## src/rtl/picture_capture_pkg.sv

```systemverilog
// Shared types and helpers for the picture capture writer: FSM encoding,
// default window geometry and the RGB332 packing used by the image RAM.
package picture_capture_pkg;

   typedef enum logic [1:0] {
      IDLE    = 2'd0,
      ARMED   = 2'd1,
      CAPTURE = 2'd2
   } state_e;

   localparam int DEF_WIDTH      = 100;
   localparam int DEF_HEIGHT     = 77;
   localparam int DEF_ADDR_WIDTH = 13;

   // {R[7:5], G[7:5], B[7:6]}
   function automatic logic [7:0] rgb332(input logic [23:0] p);
      return {p[23:21], p[15:13], p[7:6]};
   endfunction

endpackage

```

## src/rtl/picture_capture_addr.sv

```systemverilog
// Window hit test and column-major RAM address for the capture writer.
// The address register only loads on accepted pixels and holds otherwise.
module picture_capture_addr #(
   parameter int WIDTH      = 100,
   parameter int HEIGHT     = 77,
   parameter int ADDR_WIDTH = 13
) (
   input  logic                  clock,
   input  logic                  reset,
   input  logic                  load,
   input  logic [10:0]           hcount,
   input  logic [9:0]            vcount,
   input  logic [10:0]           xl,
   input  logic [9:0]            yl,
   output logic                  in_window,
   output logic [ADDR_WIDTH-1:0] waddr
);

   logic [11:0]           x_end;
   logic [10:0]           y_end;
   logic [10:0]           col;
   logic [9:0]            row;
   logic [ADDR_WIDTH-1:0] waddr_q;
   logic [ADDR_WIDTH-1:0] waddr_d;

   // One extra bit on the upper bounds so a window near the raster edge cannot wrap
   assign x_end = {1'b0, xl} + 12'(WIDTH);
   assign y_end = {1'b0, yl} + 11'(HEIGHT);

   assign in_window = (hcount >= xl) && ({1'b0, hcount} < x_end) &&
                      (vcount >= yl) && ({1'b0, vcount} < y_end);

   assign col     = hcount - xl;
   assign row     = vcount - yl;
   assign waddr_d = ADDR_WIDTH'(32'(row) + 32'(col) * 32'(HEIGHT));

   always_ff @(posedge clock or posedge reset) begin
      if (reset) begin
         waddr_q <= '0;
      end else if (load) begin
         waddr_q <= waddr_d;
      end
   end

   assign waddr = waddr_q;

endmodule

```

## src/rtl/picture_capture.sv

```systemverilog
// Captures a WIDTH x HEIGHT window of the live pixel stream into an 8-bit
// image RAM, one full frame per start request, column-major RGB332.
module picture_capture
   import picture_capture_pkg::*;
#(
   parameter int WIDTH      = DEF_WIDTH,
   parameter int HEIGHT     = DEF_HEIGHT,
   parameter int ADDR_WIDTH = DEF_ADDR_WIDTH
) (
   input  logic                  clock,
   input  logic                  reset,
   input  logic                  start,
   input  logic [10:0]           x,
   input  logic [9:0]            y,
   input  logic [10:0]           hcount,
   input  logic [9:0]            vcount,
   input  logic                  pixel_valid,
   input  logic [23:0]           pixel_in,
   output logic                  we,
   output logic [ADDR_WIDTH-1:0] waddr,
   output logic [7:0]            wdata,
   output logic                  busy,
   output logic                  done
);

   localparam int TOTAL = WIDTH * HEIGHT;
   localparam int CW    = $clog2(TOTAL + 1);

   state_e          state_q, state_d;
   logic [10:0]     xl_q, xl_d;
   logic [9:0]      yl_q, yl_d;
   logic [CW-1:0]   cnt_q, cnt_d;
   logic            we_q;
   logic            done_q, done_d;
   logic [7:0]      wdata_q;
   logic            accept;
   logic            in_window;
   logic            origin;
   logic            hit;

   picture_capture_addr #(
      .WIDTH      (WIDTH),
      .HEIGHT     (HEIGHT),
      .ADDR_WIDTH (ADDR_WIDTH)
   ) u_addr (
      .clock     (clock),
      .reset     (reset),
      .load      (accept),
      .hcount    (hcount),
      .vcount    (vcount),
      .xl        (xl_q),
      .yl        (yl_q),
      .in_window (in_window),
      .waddr     (waddr)
   );

   assign origin = pixel_valid && (hcount == 11'd0) && (vcount == 10'd0);
   assign hit    = pixel_valid && in_window;

   always_comb begin
      state_d = state_q;
      xl_d    = xl_q;
      yl_d    = yl_q;
      cnt_d   = cnt_q;
      accept  = 1'b0;
      case (state_q)
         IDLE: begin
            if (start) begin
               state_d = ARMED;
               xl_d    = x;
               yl_d    = y;
               cnt_d   = '0;
            end
         end
         ARMED: begin
            if (origin) begin
               state_d = CAPTURE;
               accept  = hit;
               cnt_d   = CW'(hit);
            end
         end
         CAPTURE: begin
            // The cycle after the final write is spent here so done and we coincide
            if (cnt_q == CW'(TOTAL)) begin
               state_d = IDLE;
            end else begin
               accept = hit;
               cnt_d  = (origin ? '0 : cnt_q) + CW'(hit);
            end
         end
         default: state_d = IDLE;
      endcase
      done_d = accept && (cnt_d == CW'(TOTAL));
   end

   always_ff @(posedge clock or posedge reset) begin
      if (reset) begin
         state_q <= IDLE;
         xl_q    <= '0;
         yl_q    <= '0;
         cnt_q   <= '0;
         we_q    <= 1'b0;
         done_q  <= 1'b0;
         wdata_q <= '0;
      end else begin
         state_q <= state_d;
         xl_q    <= xl_d;
         yl_q    <= yl_d;
         cnt_q   <= cnt_d;
         we_q    <= accept;
         done_q  <= done_d;
         if (accept) begin
            wdata_q <= rgb332(pixel_in);
         end
      end
   end

   assign we    = we_q;
   assign wdata = wdata_q;
   assign done  = done_q;
   assign busy  = (state_q != IDLE);

endmodule

```

## config.mk

```make
export PLATFORM = asap7
export DESIGN_NAME = picture_capture
export DESIGN_NICKNAME = d
export VERILOG_FILES = /design/src/rtl/picture_capture_pkg.sv /design/src/rtl/picture_capture_addr.sv /design/src/rtl/picture_capture.sv
export SDC_FILE = /design/constraint.sdc
export NUM_CORES = 1
export LEC_CHECK = 0
export ABC_AREA = 1
export BUFFER_PORTS_ARGS = -buffer_cell BUFx2_ASAP7_75t_R
export CAP_MARGIN = 20
export CORE_MARGIN = 2
export CORE_UTILIZATION = 60
export CORNER = BC
export CTS_BUF_LIST = BUFx8_ASAP7_75t_R BUFx16f_ASAP7_75t_R
export DETAILED_ROUTE_END_ITERATION = 12
export GPL_TIMING_DRIVEN = 0
export PLACE_DENSITY = 0.86
export SLEW_MARGIN = 30
export SYNTH_ARGS = -nofsm -noshare
export SYNTH_HDL_FRONTEND = slang
export SYNTH_SLANG_ARGS = --single-unit
```

## constraint.sdc

```tcl
# times in ps, capacitances in fF
create_clock -name clock -period 890 [get_ports clock]
set_input_delay 44.5 -clock clock [delete_from_list [all_inputs] [get_ports clock]]
set_output_delay 44.5 -clock clock [all_outputs]
set_load 1 [all_outputs]
```

==> results by group, run 1 <==
Run status
  – Outcome: finished, final reports clean

Route
  – 1st-iter DRT viols: 125
  – DRT antenna net count: 0
  – DR pass1 iterations: 4
  – Vias/cell: 6.31
  – Routed length on M3: 912 um
  – Vias: 6921
  – M2 wire length: 693 um
  – DR WL M4: 201 um
  – Mean routed wirelength per cell: 1.69 um
  – Drt drc: 0
  – Total routed wirelength: 1850 um

GRT
  – Vias in the first global route: 6661
  – GRT Total Usage: 0.0811
  – GRT overflow: 0
  – Largest net degree at the start of global routing: 30
  – First-pass GRT wire length: 3070 um

STA
  – Fmax: 1590 MHz
  – Tightest Pin Transition: 114 ps
  – Sum Neg Setup Slack: 0 ps
  – Fin. Hold Viols: 0
  – RSZ-0062 raised after global routing: false
  – Clock period minus worst slack: 627 ps
  – Relative slew slack: 0.644
  – Fin crit share: 0.705
  – Max-slew violation count: 0
  – Skew final: 2.87 ps
  – Final setup viols: 0

Final layout
  – Most frequent cells in the layout: 167 x INVx1, 125 x NOR2x1, 92 x BUFx2
  – Ant. Diodes: 0
  – Layout area overhead: 13.2%
  – Layout Nets: 1097
  – Commonest non-fill, non-tap cell in the layout: INVx1
  – Share of layout cells above drive strength 1: 0.273
  – Non-Filler Instances: 1097

Setup path
  – Slowest cell delay on critical path: 65 ps
  – Worst Path Required: 916 ps
  – CP max-delay cell: FAx1
  – Crit path launch type: register
  – Reg-to-reg endpoint: u_addr.waddr[12]
  – WP data arrival: 653 ps
  – Crit end category: register
  – R2r setup slk: 263 ps
  – Worst-path fanout max: 4
  – Critical path class: reg -> reg
  – R2R Path Start: yl_q[1]
  – Top Family by Delay on Critical Path: adder cells
  – Register-to-Register Path Depth: 27
  – Worst Path Buf+Inv: 5

Logic synthesis
  – Register bit total from synthesis: 59
  – Seq/Total Area, Yosys: 0.222
  – Synth async-reset ratio: 1.00
  – Yosys cell types: 38
  – Mapped Area: 101 um^2
  – Post-Syn Area per Cell: 0.118 um^2
  – Ys flop type: DFFASRHQNx1
  – Top-area cell type share of the netlist area: 0.222
  – Cell taking the most area after synthesis: DFFASRHQNx1
  – Syn. warnings: 1
  – Top cells by area, synth: DFFASRHQNx1 22%, NOR2x1 11%, XOR2x2 10%
  – Syn Inst Count: 854

Floorplanning
  – Die H: 16.9 um
  – Core Area: 163 um^2
  – # IOs: 94
  – Die area: 287 um^2
  – Initial core utilization: 0.617
  – Cell row count: 47
  – Die X: 16.9 um

Clocking
  – Worst-path clk slew: 11 ps
  – CTS Hold Buffers Added: 0
  – Clock Path Buffers: 2
  – CTS tree: done
  – Post-cts resize count: 0
  – Worst-skew pair later-pin latency: 41 ps
  – CTS Buf Count: 9
  – Clock sinks: 59
  – Post-CTS setup buffers: 0
  – Clock Root Buffer: BUFx8
  – # H-tree levels: 3

Place
  – Dpl cells: 1081
  – RePlAce Congestion: 0.594
  – Post-DP HPWL: 1610 um
  – Port Buffers: 73

Flow run
  – Max Cap Viol: 0

Worst hold path
  – Hold Path Class: in -> async
[Yosys cell counts, types with 2 or more instances]
cell type and n:
OA21x2 10, XOR2x2 63, AO21x1 64, NOR3x2 3
OR2x2 3, BUFx6f 3, DFFASRHQNx1 59, AND3x1 5
XNOR2x2 10, AOI21x1 47, AND2x2 52, OA211x2 2
AND5x1 5, OR5x1 3, OR4x1 2, INVx1 166
AND4x1 4, NAND2x2 6, NOR3x1 11, FAx1 29
NOR2x2 4, MAJx2 5, BUFx2 19, NAND2x1 81
NAND3x1 18, OAI21x1 44, NOR2x1 125
[metal layers]
layer / share of wire / track usage
M4: 0.11 / 0.0306
M3: 0.49 / 0.167
M7: 0 / 0
M6: 0 / 0
M5: 0.023 / 0.0190
M2: 0.37 / 0.177
[final cells by class]
cell class / instances / area (um^2)
multi-input combinational: 604 / 69.0
fill: 917 / 49.2
sequential: 59 / 22.4
inverter: 168 / 7.41
timing repair buffer: 75 / 5.96
tap: 94 / 2.74
tie: 59 / 2.58
buffer: 22 / 1.82
clock buffer: 9 / 1.57
clock inverter: 7 / 0.437
[worst reg2reg max path, stage by stage, from the launching register on]
cell	delay, ps
DFFASRHQNx1	57
INVx1	20
FAx1	21
INVx1	12
FAx1	17
INVx1	17
OA21x2	19
OA21x2	19
NOR2x1	8
OA21x2	18
AOI211x1	12
AO21x1	20
XOR2x2	28
FAx1	33
INVx1	12
FAx1	43
FAx1	65
NAND2x1	26
AND2x2	19
INVx1	5
OA22x2	20
NAND2x1	8
OA211x2	20
AO21x1	12
XOR2x2	24
XOR2x2	24
XOR2x2	23
AO21x1	13
[sequential cells by signal (all words and copies together) (netlist names)]
register and count:
yl_q 10, done 1, xl_q 11, cnt_q 13
we 1, u_addr.waddr 13, wdata 8, state_q 2
[worst max path at each step]
stage	from	end	slack (ps)	cells past startpoint
6_report	yl_q[1]	u_addr.waddr[12]	263	27
5_1_grt	yl_q[1]	u_addr.waddr[12]	234	25
3_3_place_gp	yl_q[1]	u_addr.waddr[12]	273	27
4_1_cts	yl_q[1]	u_addr.waddr[12]	262	27
2_1_floorplan	yl_q[1]	u_addr.waddr[12]	298	27
3_5_place_dp	yl_q[1]	u_addr.waddr[12]	265	27
[stage by stage]
stage,cell area (um^2),hold WS [ps],worst slack (ps),util
final,114,3.96,263,0.698
after global routing,114,2.52,234,0.698
after CTS,114,2.76,262,0.698
after detailed placement,112,48.4,265,0.686
after global placement,111,47.7,273,0.682
after floorplan,103,47.4,298,-
[kinds of logic (layout without fill, tap and decap cells)]
| group | after synthesis | count (layout) | share of synthesized area |
|---|---|---|---|
| other cells | 1 | 59 | 0.000435 |
| fa+ha+maj | 34 | 34 | 0.0654 |
| buf+inv | 190 | 281 | 0.0916 |
| simple gates | 323 | 323 | 0.319 |
| xor+xnor | 74 | 74 | 0.118 |
| compound gates | 173 | 173 | 0.183 |
| flops | 59 | 59 | 0.222 |
Power of run 1 is not shown: default switching activity piles up to over one toggle a cycle in this logic, so the estimate is an artifact.
==> inputs of run 2 (changes only) <==
Clock period 890 ps to 610 ps, I/O delays scaled along.
==> results by group, run 2 (synthesized netlist as in run 1, its figures left out) <==
Run status
  – Outcome: finished, final reports clean

Clocking
  – Clock Path Buffers: 2 (unchanged)
  – Worst-skew pair later-pin latency: 41 ps (about the same)
  – # H-tree levels: 3 (unchanged)
  – CTS Buf Count: 9 (unchanged)
  – Clock sinks: 59 (unchanged)
  – CTS tree: done
  – Clock Root Buffer: BUFx8
  – Worst-path clk slew: 12 ps (about the same)

STA
  – Fmax: 1660 MHz (+4.2%)
  – Max-slew violation count: 0 (unchanged)
  – Final setup viols: 0 (unchanged)
  – Tightest Pin Transition: 114 ps (+0.632 ps)
  – RSZ-0062 raised after global routing: true
  – Fin crit share: 0.987 (+0.282)
  – Final setup margin: 7.95 ps (-255 ps)
  – Min Hold Slack: 1.30 ps (-2.66 ps)
  – Clock period minus worst slack: 602 ps (-25.3 ps)
  – Skew final: 2.62 ps (-0.256 ps)
  – Sum Neg Setup Slack: 0 ps (unchanged)
  – Relative slew slack: 0.642 (-0.00197)
  – Fin. Hold Viols: 0 (unchanged)

Setup path
  – CP max-delay cell: FAx1
  – Crit end category: register
  – R2r setup slk: 8 ps (-255 ps)
  – Reg-to-reg endpoint: u_addr.waddr[12]
  – Crit. Startpoint: yl_q[0]
  – Crit path launch type: register
  – Worst-path fanout max: 3 (-1)
  – Slowest cell delay on critical path: 48 ps (-17 ps)
  – R2R Path Start: yl_q[0]
  – Critical path class: reg -> reg
  – Worst Path Required: 636 ps (-280 ps)
  – WP data arrival: 628 ps (-25 ps)
  – Register-to-Register Path Depth: 27 (unchanged)

Worst hold path
  – Hold Path Class: in -> reg
  – Cell depth of the worst hold path: 2
  – WHS Endpoint: xl_q[2]
  – Hold path start: x[2]

Route
  – Vias: 6985 (+0.92%)
  – Total routed wirelength: 1880 um (+1.5%)
  – Drt drc: 0 (unchanged)
  – DRT antenna net count: 0 (unchanged)
  – Mean routed wirelength per cell: 1.69 um (+0.36%)
  – 1st-iter DRT viols: 140 (+12%)
  – DR pass1 iterations: 4 (unchanged)
  – Vias/cell: 6.30 (-0.17%)

Floorplanning
  – Die X: 16.9 um (unchanged)
  – Die area: 287 um^2 (unchanged)
  – # IOs: 94 (unchanged)
  – Cell row count: 47 (unchanged)
  – Core Area: 163 um^2 (unchanged)
  – Die H: 16.9 um (unchanged)
  – Initial core utilization: 0.617 (unchanged)

Final layout
  – Layout area overhead: 14.3%
  – Share of layout cells above drive strength 1: 0.285 (+0.0115)
  – Commonest non-fill, non-tap cell in the layout: INVx1
  – Layout Nets: 1109 (+1.1%)
  – Ant. Diodes: 0 (unchanged)
  – Most frequent cells in the layout: 166 x INVx1, 124 x NOR2x1, 93 x BUFx2

GRT
  – Largest net degree at the start of global routing: 30 (unchanged)
  – Vias in the first global route: 6694 (+0.50%)
  – GRT Total Usage: 0.0814 (+0.000313)
  – First-pass GRT wire length: 3080 um (+0.42%)
  – GRT overflow: 0 (unchanged)

Place
  – DP Worst Slack: -14.5 ps (-280 ps)
  – RePlAce Congestion: 0.594 (unchanged)
  – Port Buffers: 73 (unchanged)
  – Post-DP HPWL: 1610 um (unchanged)

Flow run
  – Max Cap Viol: 0 (unchanged)
## run 2: changes by cell type in the layout (fill, tap and decap cells not counted), sizes merged
cell and change:
BUF +12
## run 2: metal layers
metal / vias to the layer above / track usage / routed length [um]
M7: - / 0 / 0
M6: 0 / 0 / 0
M5: 2 / 0.0190 / 41
M4: 37 / 0.0305 / 213
M3: 351 / 0.169 / 929
M2: 3771 / 0.176 / 693
M1: 2824 / - / -
## run 2: how the worst max path moves through the flow
stage	depth (start not counted)	slack (ps)	end
2_1_floorplan	27	18	u_addr.waddr[12]
3_3_place_gp	27	-7	u_addr.waddr[12]
3_5_place_dp	27	-15	u_addr.waddr[12]
4_1_cts	26	0.02	u_addr.waddr[12]
5_1_grt	27	-19	u_addr.waddr[12]
6_report	27	8	u_addr.waddr[12]
## run 2: critical path, delay by kind of cell, from the launching register on
family | cells | cell delay (ps)
buffers and inverters | 7 | 91
AO/OA/AOI/OAI | 4 | 73
flip-flops | 1 | 42
adder cells (fa/ha/maj) | 6 | 201
XOR/XNOR | 4 | 98
AND/OR/NAND/NOR | 6 | 79
## run 2: repair_timing
item	4_1_cts	5_1_grt
hold buffers	1	0
pin swaps	5	15
setup buffers	3	8
endpoints found under the hold margin	2	0
gates resized for setup	1	2
endpoints found under the setup margin	1	1
## run 2: final cells by class
class / count / area [um^2]
Tie cell: 59 / 2.58
Tap cell: 94 / 2.74
Timing Repair Buffer: 87 / 7.00
Buffer: 22 / 1.82
Sequential cell: 59 / 22.4
Fill cell: 905 / 48.1
Multi-Input combinational cell: 604 / 69.0
Inverter: 168 / 7.42
Clock inverter: 7 / 0.437
Clock buffer: 9 / 1.57
## run 2: metrics by stage
step	cells	area, um^2	utilization
2_1_floorplan	912	103	-
3_3_place_gp	1079	111	0.682
3_5_place_dp	1081	112	0.686
4_1_cts	1101	114	0.700
5_1_grt	1109	115	0.705
6_report	1109	115	0.705
Power of run 2 is left out for the same reason.
==> inputs of run 3 (changes only) <==
Settings changed: PLACE_DENSITY 0.86 to 0.81, SETUP_SLACK_MARGIN from default to 40.0.
==> results by group, run 3 (synthesized netlist as in run 1, its figures left out) <==
Place
  – Port Buffers: 73 (unchanged)
  – RePlAce Congestion: 0.592 (-0.30%)
  – DP Worst Slack: -13.9 ps (+0.641 ps)
  – Post-DP HPWL: 1610 um (-0.47%)
  – Area post-placement: 112 um^2 (about the same)

Route
  – Routed length on M3: 916 um (-1.4%)
  – M2 wire length: 704 um (+1.6%)
  – Total routed wirelength: 1860 um (-1.0%)
  – Vias: 6970 (-0.21%)
  – Drt drc: 0 (unchanged)
  – DRT antenna net count: 0 (unchanged)
  – Vias/cell: 6.26 (-0.66%)
  – DR pass1 iterations: 4 (unchanged)
  – 1st-iter DRT viols: 168 (+20%)
  – Mean routed wirelength per cell: 1.67 um (-1.5%)
  – DR WL M4: 211 um (-0.94%)

Floorplanning
  – Cell row count: 47 (unchanged)
  – Die area: 287 um^2 (unchanged)
  – Die X: 16.9 um (unchanged)
  – Initial core utilization: 0.617 (unchanged)
  – Core Area: 163 um^2 (unchanged)
  – # IOs: 94 (unchanged)
  – Die H: 16.9 um (unchanged)

Final layout
  – Post-Route Utilization: 0.708 (+0.00304)
  – Layout Nets: 1114 (+0.45%)
  – Layout area overhead: 14.8%
  – Commonest non-fill, non-tap cell in the layout: INVx1
  – Fillers: 940 (+3.9%)
  – Most frequent cells in the layout: 165 x INVx1, 124 x NOR2x1, 93 x BUFx2
  – Share of layout cells above drive strength 1: 0.289 (+0.00449)
  – Layout Cell Area excl Fill: 115 um^2 (+0.43%)
  – Ant. Diodes: 0 (unchanged)

Worst hold path
  – Hold Path Class: in -> reg
  – Cell depth of the worst hold path: 2 (unchanged)
  – Hold path start: y[9]
  – WHS Endpoint: yl_q[9]

STA
  – Skew final: 2.71 ps (+0.0954 ps)
  – Final setup viols: 0 (unchanged)
  – Fin. Hold Viols: 0 (unchanged)
  – Relative slew slack: 0.753 (+0.110)
  – Final setup margin: 11.9 ps (+3.95 ps)
  – Tightest Pin Transition: 79.2 ps (-35.3 ps)
  – RSZ-0062 raised after global routing: true
  – Clock period minus worst slack: 598 ps (-3.95 ps)
  – Fin crit share: 0.980 (-0.00648)
  – Max-slew violation count: 0 (unchanged)
  – Min Hold Slack: 2.11 ps (+0.802 ps)
  – Fmax: 1670 MHz (+0.66%)

Clocking
  – Worst-path clk slew: 11 ps (about the same)
  – CTS tree: done
  – # H-tree levels: 3 (unchanged)
  – CTS Buf Count: 9 (unchanged)
  – Clock Path Buffers: 2 (unchanged)
  – Clock Root Buffer: BUFx8
  – Clock sinks: 59 (unchanged)
  – Worst-skew pair later-pin latency: 41 ps (about the same)

Setup path
  – Most frequent CP cell: FAx1
  – Reg-to-reg endpoint: u_addr.waddr[12]
  – Register-to-Register Path Depth: 29 (+7.4%)
  – Top Family by Delay on Critical Path: compound AO/OA/AOI/OAI gates
  – Crit end category: register
  – Worst Path Buf+Inv: 6 (-1)
  – WP data arrival: 624 ps (-4 ps)
  – Crit path launch type: register
  – R2r setup slk: 12 ps (+4 ps)
  – CP max-delay cell: FAx1
  – R2R Path Start: yl_q[0]
  – Worst-path fanout max: 3 (unchanged)
  – Slowest cell delay on critical path: 44 ps (-4 ps)
  – Worst Path Required: 636 ps (about the same)
  – Critical path class: reg -> reg

GRT
  – First-pass GRT wire length: 3100 um (+0.71%)
  – Largest net degree at the start of global routing: 30 (unchanged)
  – GRT overflow: 0 (unchanged)
  – GRT Total Usage: 0.0817 (+0.000307)
  – Vias in the first global route: 6500 (-2.9%)

Run status
  – Outcome: finished, final reports clean

Flow run
  – Max Cap Viol: 0 (unchanged)
## run 3: what timing repair did
action / CTS / global route
hold endpoints to repair: 9 / 0
setup buffers: 16 / 0
pin swaps: 17 / 0
gates resized for setup: 2 / 0
cloned: 0 / 0
hold buffers: 1 / 0
endpoints found under the setup margin: 1 / 1
## run 3: stage by stage
| step | std cells | setup TNS [ps] |
|---|---|---|
| 6_report | 1114 | 0 |
| 5_1_grt | 1114 | -9.24 |
| 4_1_cts | 1114 | 0 |
| 3_5_place_dp | 1081 | -13.9 |
| 3_3_place_gp | 1079 | -1.91 |
| 2_1_floorplan | 912 | 0 |
## run 3: metal layers
metal / vias up / track usage / share of wire
M1: 2836 / - / -
M2: 3774 / 0.185 / 0.38
M3: 335 / 0.168 / 0.49
M4: 25 / 0.0280 / 0.11
M5: 0 / 0.0144 / 0.015
M6: 0 / 0 / 0
M7: - / 0 / 0
## run 3: worst reg2reg max path, delay by kind of cell (launching register included)
kind	cells	stage delay, ps
buffers and inverters	6	84
DFF	1	42
xor gates and xnor gates	4	100
adders and majority gates	5	152
AOI/OAI and AO/OA	9	162
and+or+nand+nor	5	44
## run 3: worst max path at each step
stage | from | end | slack [ps] | depth (start not counted)
after floorplan | yl_q[0] | u_addr.waddr[12] | 23 | 28
after global placement | yl_q[1] | u_addr.waddr[12] | -2 | 27
after detailed placement | yl_q[1] | u_addr.waddr[12] | -14 | 27
after CTS | yl_q[0] | u_addr.waddr[12] | 16 | 29
after global routing | yl_q[0] | u_addr.waddr[12] | -9 | 29
final | yl_q[0] | u_addr.waddr[12] | 12 | 29
## run 3: cell type report
cell class,count,area [um^2],area share
multi-input cells,604,69.1,0.598
flip-flops and latches,59,22.4,0.194
repair buffers,92,7.44,0.0644
inverters,168,7.44,0.0644
well taps,94,2.74,0.0237
tie cells,59,2.58,0.0223
plain buffers,22,1.82,0.0158
clock buffers,9,1.57,0.0136
clock inverters,7,0.437,0.00379
Power of run 3 is left out for the same reason.
